--- src/rtl/vga_timing_gen.sv ---
// 640x480@60 raster timing source with blanked, pin-aligned colour/sync outputs.
// Define CLK_DIV2_EN to run from a 2x clock with an internal pixel-enable toggle.
module vga_timing_gen #(
  parameter int unsigned H_ACTIVE = 640,
  parameter int unsigned H_FP     = 16,
  parameter int unsigned H_SYNC   = 96,
  parameter int unsigned H_BP     = 48,
  parameter int unsigned V_ACTIVE = 480,
  parameter int unsigned V_FP     = 10,
  parameter int unsigned V_SYNC   = 2,
  parameter int unsigned V_BP     = 33
) (
  input  logic       clk,
  input  logic       rst,
  output logic [9:0] hcount,
  output logic [9:0] vcount,
  output logic       hsync,
  output logic       vsync,
  output logic       video_on,
  output logic       frame_start,
  output logic       pix_en,
  input  logic       r_in,
  input  logic       g_in,
  input  logic       b_in,
  output logic       vga_r,
  output logic       vga_g,
  output logic       vga_b,
  output logic       vga_hs,
  output logic       vga_vs
);

  localparam int unsigned H_TOTAL = H_ACTIVE + H_FP + H_SYNC + H_BP;
  localparam int unsigned V_TOTAL = V_ACTIVE + V_FP + V_SYNC + V_BP;

  localparam logic [9:0] HLast   = 10'(H_TOTAL - 1);
  localparam logic [9:0] VLast   = 10'(V_TOTAL - 1);
  localparam logic [9:0] HAct    = 10'(H_ACTIVE);
  localparam logic [9:0] VAct    = 10'(V_ACTIVE);
  localparam logic [9:0] HsStart = 10'(H_ACTIVE + H_FP);
  localparam logic [9:0] HsEnd   = 10'(H_ACTIVE + H_FP + H_SYNC);
  localparam logic [9:0] VsStart = 10'(V_ACTIVE + V_FP);
  localparam logic [9:0] VsEnd   = 10'(V_ACTIVE + V_FP + V_SYNC);

`ifdef CLK_DIV2_EN
  logic pix_en_q, pix_en_d;

  assign pix_en_d = ~pix_en_q;

  always_ff @(posedge clk or posedge rst) begin
    if (rst) begin
      pix_en_q <= 1'b0;
    end else begin
      pix_en_q <= pix_en_d;
    end
  end

  assign pix_en = pix_en_q;
`else
  assign pix_en = 1'b1;
`endif

  logic [9:0] hcount_q, hcount_d;
  logic [9:0] vcount_q, vcount_d;
  logic       hsync_q, hsync_d;
  logic       vsync_q, vsync_d;
  logic       video_on_q, video_on_d;
  logic       frame_start_q, frame_start_d;
  logic       vga_r_q, vga_r_d;
  logic       vga_g_q, vga_g_d;
  logic       vga_b_q, vga_b_d;
  logic       vga_hs_q, vga_hs_d;
  logic       vga_vs_q, vga_vs_d;
  logic       line_end, frame_end;

  // Next-state values assume an advance; the register enable makes them hold otherwise.
  always_comb begin
    line_end  = (hcount_q == HLast);
    frame_end = line_end && (vcount_q == VLast);

    hcount_d = line_end ? 10'd0 : hcount_q + 10'd1;
    vcount_d = vcount_q;
    if (frame_end) begin
      vcount_d = 10'd0;
    end else if (line_end) begin
      vcount_d = vcount_q + 10'd1;
    end

    // Decoded from the next counters so the flags line up with hcount/vcount.
    hsync_d       = !((hcount_d >= HsStart) && (hcount_d < HsEnd));
    vsync_d       = !((vcount_d >= VsStart) && (vcount_d < VsEnd));
    video_on_d    = (hcount_d < HAct) && (vcount_d < VAct);
    frame_start_d = frame_end;

    vga_r_d  = r_in & video_on_q;
    vga_g_d  = g_in & video_on_q;
    vga_b_d  = b_in & video_on_q;
    vga_hs_d = hsync_q;
    vga_vs_d = vsync_q;
  end

  always_ff @(posedge clk or posedge rst) begin
    if (rst) begin
      hcount_q      <= 10'd0;
      vcount_q      <= 10'd0;
      hsync_q       <= 1'b1;
      vsync_q       <= 1'b1;
      video_on_q    <= 1'b1;
      frame_start_q <= 1'b0;
      vga_r_q       <= 1'b0;
      vga_g_q       <= 1'b0;
      vga_b_q       <= 1'b0;
      vga_hs_q      <= 1'b1;
      vga_vs_q      <= 1'b1;
    end else if (pix_en) begin
      hcount_q      <= hcount_d;
      vcount_q      <= vcount_d;
      hsync_q       <= hsync_d;
      vsync_q       <= vsync_d;
      video_on_q    <= video_on_d;
      frame_start_q <= frame_start_d;
      vga_r_q       <= vga_r_d;
      vga_g_q       <= vga_g_d;
      vga_b_q       <= vga_b_d;
      vga_hs_q      <= vga_hs_d;
      vga_vs_q      <= vga_vs_d;
    end
  end

  assign hcount   = hcount_q;
  assign vcount   = vcount_q;
  assign hsync    = hsync_q;
  assign vsync    = vsync_q;
  assign video_on = video_on_q;
  // The flop spans a whole pixel period; gating keeps the pulse one clk wide.
  assign frame_start = frame_start_q & pix_en;
  assign vga_r    = vga_r_q;
  assign vga_g    = vga_g_q;
  assign vga_b    = vga_b_q;
  assign vga_hs   = vga_hs_q;
  assign vga_vs   = vga_vs_q;

endmodule
--- config.mk ---
export PLATFORM = asap7
export DESIGN_NAME = vga_timing_gen
export DESIGN_NICKNAME = d
export VERILOG_FILES = /design/src/rtl/vga_timing_gen.sv
export SDC_FILE = /design/constraint.sdc
export NUM_CORES = 1
export LEC_CHECK = 0
export BUFFER_PORTS_ARGS = -buffer_cell BUFx3_ASAP7_75t_R
export CAP_MARGIN = 20
export CORE_UTILIZATION = 40
export CORNER = TC
export CTS_BUF_LIST = BUFx4_ASAP7_75t_R
export CTS_CLUSTER_DIAMETER = 10
export DETAILED_ROUTE_END_ITERATION = 10
export GPL_TIMING_DRIVEN = 1
export PLACE_DENSITY_LB_ADDON = 0.25
export SETUP_SLACK_MARGIN = 15.0
export SLEW_MARGIN = 20
export SYNTH_ARGS = -nofsm -noshare
export SYNTH_HDL_FRONTEND = slang
export SYNTH_SLANG_ARGS = --single-unit
export TNS_END_PERCENT = 10
--- constraint.sdc ---
# times in ps, capacitances in fF
create_clock -name clk -period 289 [get_ports clk]
set_clock_uncertainty 5 [all_clocks]
set_input_delay 57.8 -clock clk [delete_from_list [all_inputs] [get_ports clk]]
set_output_delay 57.8 -clock clk [all_outputs]
set_load 2 [all_outputs]
-- Word-level counts from Yosys, hierarchy flattened
Index checks and enable logic that the tools add are counted.
- add/sub/neg operators: 2
- order comparisons: 6
- eq/ne operators: 2
- multiplexer cells: 3
- bitwise gates (word level): 3
- reductions and logical operators: 6
- operators by type and width (cell ; count):
    2-to-1 mux 10 bit ; 3
    adder 10 x 1 -> 10 bit, second input constant ; 2
    equality test 10 bit, second input constant ; 2
    less-than comparator 10 bit, second input constant ; 2
    less-than comparator 10 x 9 -> 1 bit, second input constant ; 2
    >= comparator 10 bit, second input constant ; 1
    >= comparator 10 x 9 -> 1 bit, second input constant ; 1
    logical AND 1 bit ; 4
    AND 1 bit ; 3
    logical NOT 1 bit ; 2
- bits in registers: 29
- output and inout bits: 30

-- Logic depth before layout (Yosys ltp)
Gate-level depths: netlist of the first run.
- depth after elaboration: 6
- mapped depth: 5

-- Least setup slack after synthesis of the first run
No wires, ideal clock.
- kind: flip-flop to flip-flop
- from: reg hcount_q[4], in the netlist hcount[4]
- to: reg vsync_q, in the netlist vsync
- arrival: 287.6 ps
- data required time: 275.9 ps
- slack: -11.7 ps
- stages on the path, launching flop included: 6
- path buffers: 0
- period minus slack after synthesis: 300.7 ps
- path through: DFFASRHQNx1 OR5x1 OR3x2 OR2x2 OA22x2 OR5x2
- cells in the longest elaborated chain, start to end: 6
- RTL lines (element ; line ; source):
    from (decl) ; 62 ; logic [9:0] hcount_q, hcount_d;
    from (signal assigned) ; 115 ; hcount_q <= hcount_d;
    equality test 10 bit * ; 77 ; line_end = (hcount_q == HLast);
    2-to-1 mux 10 bit / logical AND 1 bit (equally long branches) ; 84, 78 ;
    2-to-1 mux 10 bit * ; 82 ; if (frame_end) begin
    >= comparator 10 x 9 -> 1 bit / less-than comparator 10 x 9 -> 1 bit (equally long branches) ; 90 ; vsync_d = !((vcount_d >= VsStart) && (vcount_d < VsEnd));
    logical AND 1 bit * ; 90 ;
    logical NOT 1 bit * ; 90 ;
    via vsync_d ; 65 ; logic vsync_q, vsync_d;
    to (signal assigned) ; 118 ; vsync_q <= vsync_d;
    to (decl) ; 65 ;
Mark *: on every way through the listed nets, which the timed path passes. The rest lies on a longest branch.

-- Final worst setup path of the first run
- from: reg hcount_q[3], in the netlist hcount[3]
- to: reg vsync_q, in the netlist vsync
- cells in the longest elaborated chain, start to end: 6
- RTL lines (element ; line ; source):
    equality test 10 bit * ; 77 ;
    2-to-1 mux 10 bit / logical AND 1 bit (equally long branches) ; 84, 78 ;
    2-to-1 mux 10 bit * ; 82 ;
    via vcount_d[5] ; 63 ; logic [9:0] vcount_q, vcount_d;
    >= comparator 10 x 9 -> 1 bit / less-than comparator 10 x 9 -> 1 bit (equally long branches) ; 90 ;
    logical AND 1 bit * ; 90 ;
    logical NOT 1 bit * ; 90 ;
    via vsync_d ; 65 ;
Marked as above.

==> results of run 1 <==
-- repair_timing --
action                                  CTS  global route
setup buffers                             2             1
resized for setup                         0             1
endpoints found under the setup margin    6             8
pin swaps                                 7             3
-- per-stage QoR --
stage,utilization (%),TNS [ps],worst slack [ps]
2_1_floorplan,-,-26.7,-11.2
3_5_place_dp,56.7,-5.25,-3.64
3_3_place_gp,56.7,0,2.66
4_1_cts,58.7,0,0.0235
5_1_grt,59.2,-11.5,-5.31
6_report,59.2,0,0.879
-- worst register-to-register path: stages, from the launching register on --
cell and delay [ps]:
DFFASRHQNx1_ASAP7_75t_R 62, OR5x1_ASAP7_75t_R 64, OR5x1_ASAP7_75t_R 49, XNOR2x2_ASAP7_75t_R 35, NAND3x1_ASAP7_75t_R 12, OR5x2_ASAP7_75t_R 55
-- final timing paths --
check | from | end | slack (ps) | depth (start not counted)
max in group asynchronous | rst | hcount[2] | 170 | 3
min | g_in | vga_g | 16 | 2
max reg2reg | hcount[3] | vsync | 0.9 | 5
max | hcount[3] | vsync | 0.9 | 5
min in group asynchronous | rst | frame_start_q | 26 | 2
min reg2reg | vsync | vga_vs | 44 | 1
-- routing by layer --
layer / up-vias / wire, um / global-route usage, %
M7: - / 0 / 0
M6: 0 / 0 / 0
M5: 0 / 15 / 2.47
M4: 21 / 36 / 3.29
M3: 73 / 213 / 13.7
M2: 806 / 137 / 12.1
M1: 593 / - / -
-- layout make-up --
type / instances / area share [%]
clock buffers: 8 / 2.78
inverters: 34 / 5.05
multi-input cells: 69 / 26.5
flip-flops and latches: 29 / 37.4
well taps: 52 / 5.15
tie cells: 30 / 4.46
repair buffers: 63 / 18.7
-- synthesized netlist by cell type --
cell,n
DFFASRHQNx1_ASAP7_75t_R,29
OR4x1_ASAP7_75t_R,5
OR3x1_ASAP7_75t_R,7
OR2x2_ASAP7_75t_R,4
BUFx2_ASAP7_75t_R,1
AO21x1_ASAP7_75t_R,3
AND2x2_ASAP7_75t_R,11
NOR3x1_ASAP7_75t_R,1
AND4x1_ASAP7_75t_R,1
OA211x2_ASAP7_75t_R,2
NOR2x1_ASAP7_75t_R,4
AND5x1_ASAP7_75t_R,2
OAI21x1_ASAP7_75t_R,2
OA21x2_ASAP7_75t_R,1
INVx1_ASAP7_75t_R,34
XOR2x2_ASAP7_75t_R,1
OR5x1_ASAP7_75t_R,4
OR5x2_ASAP7_75t_R,1
XNOR2x1_ASAP7_75t_R,2
TIEHIx1_ASAP7_75t_R,1
OR4x2_ASAP7_75t_R,1
NAND3x1_ASAP7_75t_R,2
OA22x2_ASAP7_75t_R,1
XNOR2x2_ASAP7_75t_R,7
AOI21x1_ASAP7_75t_R,2
OR3x2_ASAP7_75t_R,1
AND3x1_ASAP7_75t_R,4
-- power by group --
part           internal [mW]  total, mW  switching, mW
clock network         0.0492     0.0865         0.0373
registers             0.0782     0.0783       0.000180
logic                0.00297    0.00948        0.00649
total                  0.130      0.174         0.0439
-- sequential cells by signal, indices dropped and copies added, names as in the netlist --
signal and flops:
hcount 10, vga_hs 1, vga_b 1, vga_vs 1
vcount 10, video_on 1, vga_r 1, frame_start_q 1
vga_g 1, vsync 1, hsync 1
-- logic make-up after synthesis --
kind of cell / Yosys count / synth area share (%)
and+or+nand+nor: 48 / 23.6
buffers and inverters: 35 / 7.72
DFF: 29 / 54.4
AOI/OAI and AO/OA: 11 / 5.99
xor gates and xnor gates: 10 / 8.08
other: 1 / 0.216
==> metrics list, run 1 <==
- Post-DR wirelength/cell: roughly 1.4 um
* Maximum number of pins on one net before global-route repair: 15
* Area share of the largest cell type after synthesis: 54.4%
- The design draws 0.174 mW.
- Together, buffers and inverters on the worst path number 0.
* Cell at the slowest stage of the critical path: OR5x1_ASAP7_75t_R
- Leading cell type in the layout, fill and taps excluded: BUFx3_ASAP7_75t_R
- Measured against its own limit, the worst slew margin works out to a little under three fifths.
* Area taken by flip-flops and latches: approximately 11 sq um
- Number of iterations in the first detailed-routing pass: 4
* Slew at the pin closest to its max-slew limit: between 100 and 150 ps
* Final min period: between 200 and 300 ps
* Cell family with most CP delay: simple AND/OR/NAND/NOR gates
- Cell taking the most area after synthesis: DFFASRHQNx1_ASAP7_75t_R
- Using the TritonRoute via totals, the vias-per-cell ratio works out to around 5.2.
- Global-route wire length before repair: around 650 um
* Number of cell rows: 26
- Clock Tree Buf Depth: 2
- The via count of the first global-routing pass came to around 1500.
* HPWL after detailed placement: around 340 um
- P per Cell Area: about 5900 nW/um^2
* Post-route cell area: approximately 29 sq um
* # diodes: 0
- The die is 9.11 um tall.
* Worst path required time: ~330 ps
* Largest cells by area after synthesis: DFFASRHQNx1_ASAP7_75t_R 54%, INVx1_ASAP7_75t_R 7.4%, XNOR2x2_ASAP7_75t_R 5.6%, AND2x2_ASAP7_75t_R 4.8%, OR3x1_ASAP7_75t_R 3.0%
* Sum of routed wire length over all layers: about 400 um
- Summing all multi-input logic gate instances after layout gives slightly below 8 sq um.
* FF+latch count, synth: 29
* Area Growth Syn to Fin: 45.6%
* Total number of clock tree sinks: 29
* Yosys cell types: 27
- Routability-driven placement finished with a final weighted congestion of between 0.5 and 0.6.
* Die Wd: slightly above 9 um
- The max-slew violation count was 0.
- By startpoint and endpoint, the worst setup path is classified as reg2reg.
- 35 I/O pins were placed.
- After layout, the worst path uses roughly 100% of the clock period.
- Derived from the worst setup path, the maximum achievable clock frequency is 3470 MHz.
- The cell that appears most often on the critical path is OR5x1_ASAP7_75t_R.
- Slowest Stage Delay on Critical Path: around 64 ps
* Hold_buf cts: 0
- In this run the cell area of the synthesized design comes to roughly 20 sq um.
- Drt first-iter violations: 22
- On the final layout, the worst hold slack is around 16 ps.
* Leakage power of the design: between 20 and 30 nW
- Worst IR drop on VDD: between 1000 and 1500 uV
- Number of I/O port buffers: 33
* CP Capture Type: flop
- Of all nets on the critical path, the largest fanout is 4.
- The number of hold violations in the final report came to 0.
- RSZ-0062 raised after global routing: yes
- TritonCTS built the clock tree.
- Remaining design rule violation count: 0
- The signal on the critical path passes through OR5x1, OR5x1, XNOR2x2, NAND3x1, OR5x2.
* Net total in the final layout: around 240
* Layout Cells excl Fill: about 290
- Proportion of layout cells with a drive suffix above 1: 43.8%
* Area of the core region: roughly 50 sq um
- Area after DPL: 28.2 sq um
- Cell total after placement: ~270
- Number of instances in the synthesized netlist: roughly 130
* Vias post-DR: roughly 1500
* Starting Density: 40.7%
- Post-Syn Area per Cell: between 0.15 and 0.2 sq um
- For this run, the number of Yosys warnings is 1.
- Crit path launch type: flop
- Clock tree synthesis selected as its root buffer the cell BUFx4_ASAP7_75t_R.
- Clock-pin slew on the worst setup and hold paths: about 19 ps
* Run status: completed
- Residual overflow from global routing: 0
- CTS built an H-tree with a depth of 2.
- The count of nets left with antenna violations once routing finished came out at 0.
* Number of max-cap violations: 0
- Number of buffers inserted during clock tree synthesis: 5
- Fill cells in the final layout number 267.
- At the worst endpoint, the arrival time is 330 ps.
- Setup violations remaining at the end of the flow were counted as 0.
* Area enclosed by the die boundary: ~83 sq um
- Sequential cells were found to cover a little over half of the synthesized design area.
* Most used cells in the layout excluding fill and tap cells: 63 x BUFx3_ASAP7_75t_R, 34 x INVx1_ASAP7_75t_R, 30 x TIEHIx1_ASAP7_75t_R
- For this run, the total global-route usage over all layers was measured as under 10%.
* Min-Delay Path Class: in2reg
- The later pin in the worst-skew pair is clocked with a latency of approximately 53 ps.
Power figures use the tool's default switching activity.
==> inputs of run 2 (changes only) <==
--- a/config.mk
+++ b/config.mk
@@ -14,6 +14,7 @@
 export DETAILED_ROUTE_END_ITERATION = 10
 export GPL_TIMING_DRIVEN = 1
 export PLACE_DENSITY_LB_ADDON = 0.25
+export REMOVE_ABC_BUFFERS = 1
 export SETUP_SLACK_MARGIN = 15.0
 export SLEW_MARGIN = 20
 export SYNTH_ARGS = -nofsm -noshare
==> run 2 against run 1 <==
  * Non-clock buffer count stayed put
  * Die area did not move
  * Utilization fell by 0.62 points
  * Count of clock-buffer cells in the layout fell by 3
  * Sequential power barely moved
  * Global-route usage hardly changed
  * Via count up 0.20%
  * Wire length shrank 0.75%
  * Cell count did not move
  * Final area is 1.0% lower
  * Critical path type unchanged
==> metrics list, run 2 (synthesis gave the netlist of run 1 again) <==
- Setup repair after global routing could not meet its margin everywhere.
* Post-cts resize count: 0
- TritonCTS created 5 clock buffers.
* Cell total after placement: between 200 and 300
- The total area inside the core boundary comes to just under 50 sq um.
- After layout, the worst setup slack is slightly below 2 ps.
- The final layout contains routed wiring with a total length of approximately 400 um.
- H-tree level count: 2
- The worst register-to-register path begins at hcount[4].
- Worst hold stages: 2
* Endpoint with the worst hold slack: vga_g
* Clock tree from TritonCTS: built
- The number of hold violations in the final report came to 0.
- Dividing the final minimum period by the clock period gives 99.3%.
- Mean number of vias per cell: 5.25
* Min-Delay Path Class: in2reg
- In the detailed route, the total length drawn on M3 is slightly above 200 um.
- For the worst-skew pair, the clock arrives at the later sink with an insertion delay of 55 ps.
- P per Cell Area: roughly 5600 nW/um^2
- Total chip power: 0.163 mW
* Post-route ant nets: 0
- Clock-pin slew on the worst setup and hold paths: 20 ps
* Area Growth Syn to Fin: 44.1%
* Final min period: ~290 ps
- In this run the worst path has a maximum fanout of 4.
* Drt first-iter violations: 25
- Summed over all nets, wire length on M4 after detailed routing comes to 44 um.
- Counting along the longest clock path gives a buffer depth of 2.
- Slew at the pin closest to its max-slew limit: between 100 and 150 ps
- Reg2Reg Depth: 5
* Number of cell rows: 26
- Starting Density: around two fifths
* Number of iterations in the first detailed-routing pass: 2
- Die Span Y: between 9 and 10 um
* Max Clk Rate: 3480 MHz
- Routability congestion estimate: between 0.5 and 0.6
- Leaving out fill and tap cells, the most frequent cells in the layout are 63 x BUFx3_ASAP7_75t_R, 34 x INVx1_ASAP7_75t_R, 30 x TIEHIx1_ASAP7_75t_R.
* Die Wd: between 9 and 10 um
- Area enclosed by the die boundary: between 80 and 90 sq um
- The endpoint identified for the worst register-to-register timing path is vsync.
- At the placement stage, the worst setup path has a slack of ~3.4 ps.
- Leakage power of the design: approximately 28 nW
* Crit path launch type: flop
- Counting the fill cells in the layout gives between 200 and 300.
- Entering global routing, the biggest net connects 16 pins.
- The worst-case IR drop observed on VDD is 1630 uV.
- For the worst setup path, the data required time is around 330 ps.
- 35 I/O pins were placed.
- The flow ran to the end, and the final reports show no timing, DRC or antenna violations.
- CP Capture Type: flop
* Residual overflow from global routing: 0
* Net total in the final layout: 237
- The number of antenna diodes in the final layout is 0.
- The critical path is of the reg2reg type.
* Post-route M2 wirelength: roughly 140 um
- The tree is rooted in a BUFx4_ASAP7_75t_R.
- Arrival time at the worst endpoint: between 300 and 400 ps
- The first global-routing pass estimated between 600 and 700 um of wire.
- Dividing the detail-routed wire length by the instance count gives about 1.4 um.
- In this run, post-CTS hold repair placed 0 buffers.
- Clock tree synthesis found a total of 29 sinks.
* Max-slew headroom at the worst pin: between 50% and 60%
- Number of I/O port buffers: 33
- HPWL after detailed placement: ~330 um
- Slew Limit Fails: 0
- Summing over every cut layer, the via total after detailed routing is 1496.
* Number of max-cap violations: 0
- Layout Cells excl Fill: about 290
* Remaining design rule violation count: 0
- Via count of the first global-routing pass: approximately 1500
- Leading cell type in the layout, fill and taps excluded: BUFx3_ASAP7_75t_R
* Setup violators final: 0
* GRT Resource Usage Total: under 10%
- Register-to-register setup slack: 2 ps
* Proportion of layout cells with a drive suffix above 1: a little over two fifths
- The worst hold path begins at g_in.
run 2: how the worst max path moves through the flow:
stage               cells after the start  slack (ps)      start    end
CTS                                     5           1  hcount[0]  vsync
floorplan                               5         -12  hcount[4]  vsync
global route                            5          -2  hcount[4]  vsync
finish                                  5           2  hcount[4]  vsync
detailed placement                      5           3  hcount[4]  vsync
global placement                        5           6  hcount[4]  vsync
run 2: critical path, stage by stage (launching register included):
cell and delay (ps):
DFFASRHQNx1_ASAP7_75t_R 63, OR5x1_ASAP7_75t_R 63, OR3x2_ASAP7_75t_R 45, OR2x2_ASAP7_75t_R 27
OA22x2_ASAP7_75t_R 28, OR5x2_ASAP7_75t_R 49
run 2: stage by stage:
stage               utilization (%)  cell area, sq um  TNS [ps]  hold WS [ps]
floorplan                         -              21.4     -28.1          50.2
global placement               56.5              28.1         0          45.2
detailed placement             56.5              28.1         0          45.2
CTS                            58.3              28.9         0          13.6
global route                   58.6              29.1     -3.39          11.4
finish                         58.6              29.1         0          14.9
run 2: area by class of cell:
class | instances | area, sq um | area share (%)
multi-input combinational | 69 | 7.61 | 26.1
clock buffer | 5 | 0.510 | 1.75
timing repair buffer | 63 | 5.51 | 18.9
clock inverter | 3 | 0.175 | 0.601
tie | 30 | 1.31 | 4.51
sequential | 29 | 11.0 | 37.8
inverter | 34 | 1.49 | 5.11
tap | 52 | 1.52 | 5.21
run 2: power breakdown:
| group | internal, mW | switching [mW] | leakage [nW] |
|---|---|---|---|
| Sequential | 0.0780 | 0.000180 | 4.75 |
| Combinational | 0.00297 | 0.00642 | 22.7 |
| Clock | 0.0337 | 0.0414 | 0.750 |
run 2: repair_timing:
| action | CTS | global route |
|---|---|---|
| setup endpoints to repair | 6 | 7 |
| pin swaps | 8 | 10 |
| setup buffers | 2 | 2 |
run 2: per-layer routing:
layer,track usage [%],up-vias,share of wire [%]
M7,0,-,0
M5,2.36,0,3.3
M1,-,593,-
M3,13.5,88,51
M6,0,0,0
M2,12.2,795,34
M4,3.39,20,11
==> inputs of run 3 (changes only) <==
--- a/config.mk
+++ b/config.mk
@@ -5,13 +5,13 @@
 export SDC_FILE = /design/constraint.sdc
 export NUM_CORES = 1
 export LEC_CHECK = 0
-export BUFFER_PORTS_ARGS = -buffer_cell BUFx3_ASAP7_75t_R
 export CAP_MARGIN = 20
 export CORE_UTILIZATION = 40
 export CORNER = TC
 export CTS_BUF_LIST = BUFx4_ASAP7_75t_R
 export CTS_CLUSTER_DIAMETER = 10
 export DETAILED_ROUTE_END_ITERATION = 10
+export DONT_BUFFER_PORTS = 1
 export GPL_TIMING_DRIVEN = 1
 export PLACE_DENSITY_LB_ADDON = 0.25
 export REMOVE_ABC_BUFFERS = 1
==> run 3 against run 2 <==
  * Sequential power is essentially flat
  * Utilization is 5.8 points lower
  * Clock power grew 0.7%
  * Die area is the same
  * Flip-flop and latch count did not move
  * Critical path depth did not move
  * Total power decreased by 0.53%
  * Via count fell by 8.4%
  * Final area down 9.8%
  * Critical endpoint unchanged
==> metrics list, run 3 (synthesis gave the netlist of run 1 again) <==
* Number of buffers inserted during clock tree synthesis: 5
- HPWL after detailed placement: 310 um
- Leading cell type in the layout, fill and taps excluded: INVx1_ASAP7_75t_R
- Global-route wire length before repair: between 600 and 700 um
* Area of the core region: roughly 50 sq um
- Worst Path Class, Setup: reg2reg
- Most frequent cell on the critical path: OR5x1_ASAP7_75t_R
- Area taken by flip-flops and latches: around 11 sq um
* Slew Limit Fails: 0
* Total number of clock tree sinks: 29
- CTS Root Buffer Type: BUFx4_ASAP7_75t_R
- Max-slew headroom at the worst pin: 67.0%
- Area enclosed by the die boundary: 82.9 sq um
- Clock Tree Buf Depth: 2
* Setup violators final: 0
* Area Growth Syn to Fin: 29.9%
- Net total in the final layout: ~200
* Mean number of vias per cell: 5.44
- Clock-pin slew was measured on the worst setup and hold paths at 19 ps.
- Of the cells placed in the final design, the portion with a size suffix greater than 1 is between 30% and 40%.
* Maximum fanout along the worst path: 4
- Skew-Pair Late Insertion Delay: 53 ps
- IR analysis of the VDD net gives a maximum drop of about 1800 uV.
- The initialized floorplan defines 26 standard-cell rows.
* Sum of routed wire length over all layers: approximately 380 um
- The via count of the first global-routing pass came to around 1400.
* Number of iterations in the first detailed-routing pass: 2
* Residual overflow from global routing: 0
- For this run, design rule violations remaining after detail routing come to 0.
- CP Cell Sequence: OR5x1, OR5x1, XNOR2x2, NAND3x1, OR5x2
- In the finished design, the share of the clock period the worst path needs comes to 99.8%.
* Fill count: about 300
- Starting Density: about 41%
- In the layout the commonest cells are 34 x INVx1_ASAP7_75t_R, 30 x TIEHIx1_ASAP7_75t_R, 29 x DFFASRHQNx1_ASAP7_75t_R.
- For this design the static power due to leakage is roughly 22 nW.
- Max-cap violations in this run came to 0.
* Cell at the slowest stage of the critical path: OR5x1_ASAP7_75t_R
- Crit path launch type: flop
- Die Span Y: between 9 and 10 um
- Timing analysis after detailed placement gives a worst setup slack of 1.50 ps.
- Grouping stages by cell kind, the critical path spends the most delay in simple AND/OR/NAND/NOR gates.
- # diodes: 0
- The multi-input combinational cells in the finished layout cover a total of 7.61 sq um.
* RSZ-0062 raised after global routing: yes
* Slew at the pin closest to its max-slew limit: between 100 and 150 ps
* Worst path required time: about 330 ps
* Routability congestion estimate: roughly 0.53
* P per Cell Area: 6170 nW/um^2
- Max Clk Rate: 3470 MHz
* Run status: completed
- The number of hold violations in the final report was 0.
- Entering global routing, the biggest net connects 12 pins.
- Dividing the detail-routed wire length by the instance count gives 1.50 um.
- The H-tree generated during clock tree synthesis spans 2 levels.
* Top Ports: 35
- At the end of the flow the core is filled with cells to 52.9%.
* Die Wd: approximately 9 um
- Drt first-iter violations: 25
* Final min period: approximately 290 ps
- Port buffering added 0 buffers.
- In this design, the stage delay of the slowest critical-path cell is between 60 and 70 ps.
- Arrival time at the worst endpoint: 330 ps
- Clock tree from TritonCTS: built
- Min-Delay Path Class: in2async
- Vias post-DR: around 1400
- The number of buffers and inverters on the critical path is 0.
* Worst setup slack after layout: around 0.45 ps
* GRT Resource Usage Total: under 10%
* CP Capture Type: flop
* Post-route ant nets: 0
run 3: cell count changes in the layout (fill, tap and decap cells not counted), sizes merged:
cell and change:
BUF -31, INV -2
run 3: area by class of cell:
class,instances,area share [%]
clock buffers,6,2.33
multi-input cells,69,29.0
tie cells,30,5.00
well taps,52,5.77
inverters,34,5.66
repair buffers,31,10.2
clock inverters,1,0.222
flip-flops and latches,29,41.9
run 3: worst reg2reg max path, stage delays in order (launching register included):
cell and delay [ps]:
DFFASRHQNx1_ASAP7_75t_R 61, OR5x1_ASAP7_75t_R 63, OR5x1_ASAP7_75t_R 49, XNOR2x2_ASAP7_75t_R 35, NAND3x1_ASAP7_75t_R 13, OR5x2_ASAP7_75t_R 56
run 3: power by group:
part / total [mW] / internal [mW] / switching, mW
clock network: 0.0757 / 0.0381 / 0.0376
registers: 0.0783 / 0.0781 / 0.000174
logic: 0.00794 / 0.00172 / 0.00621
run 3: timing repair:
item,in CTS,in global routing
setup buffers,1,0
hold buffers,1,2
endpoints found under the setup margin,5,7
hold endpoints to repair,1,2
resized for setup,0,0
pin swaps,11,5
run 3: worst paths after layout:
path                                start        end  slack (ps)  cells after the start
worst min register to register      vsync     vga_vs          52                      1
worst max-delay path            hcount[4]      vsync         0.4                      5
max in group asynchronous             rst  vcount[4]         203                      2
worst min-delay path                  rst      vga_b           2                      1
min in group clk                     g_in      vga_g          17                      2
worst max register to register  hcount[4]      vsync         0.4                      5
run 3: routing by layer:
metal  wire [um]  GRT usage [%]
M3           185           12.7
M2           126           11.8
M6             0              0
M5            19           2.31
M4            47           3.49
M7             0              0
run 3: metrics by stage:
step                hold slack (ps)  total power, mW  TNS (ps)  area [sq um]  std cells
detailed placement             52.8           0.0877         0          25.3        241
global route                   1.68            0.168     -9.77          26.3        252
global placement               52.1           0.0876         0          25.3        241
CTS                           0.102            0.163    -0.922          26.1        250
finish                         2.21            0.162         0          26.3        252
floorplan                      50.2           0.0865     -28.1          21.4        162
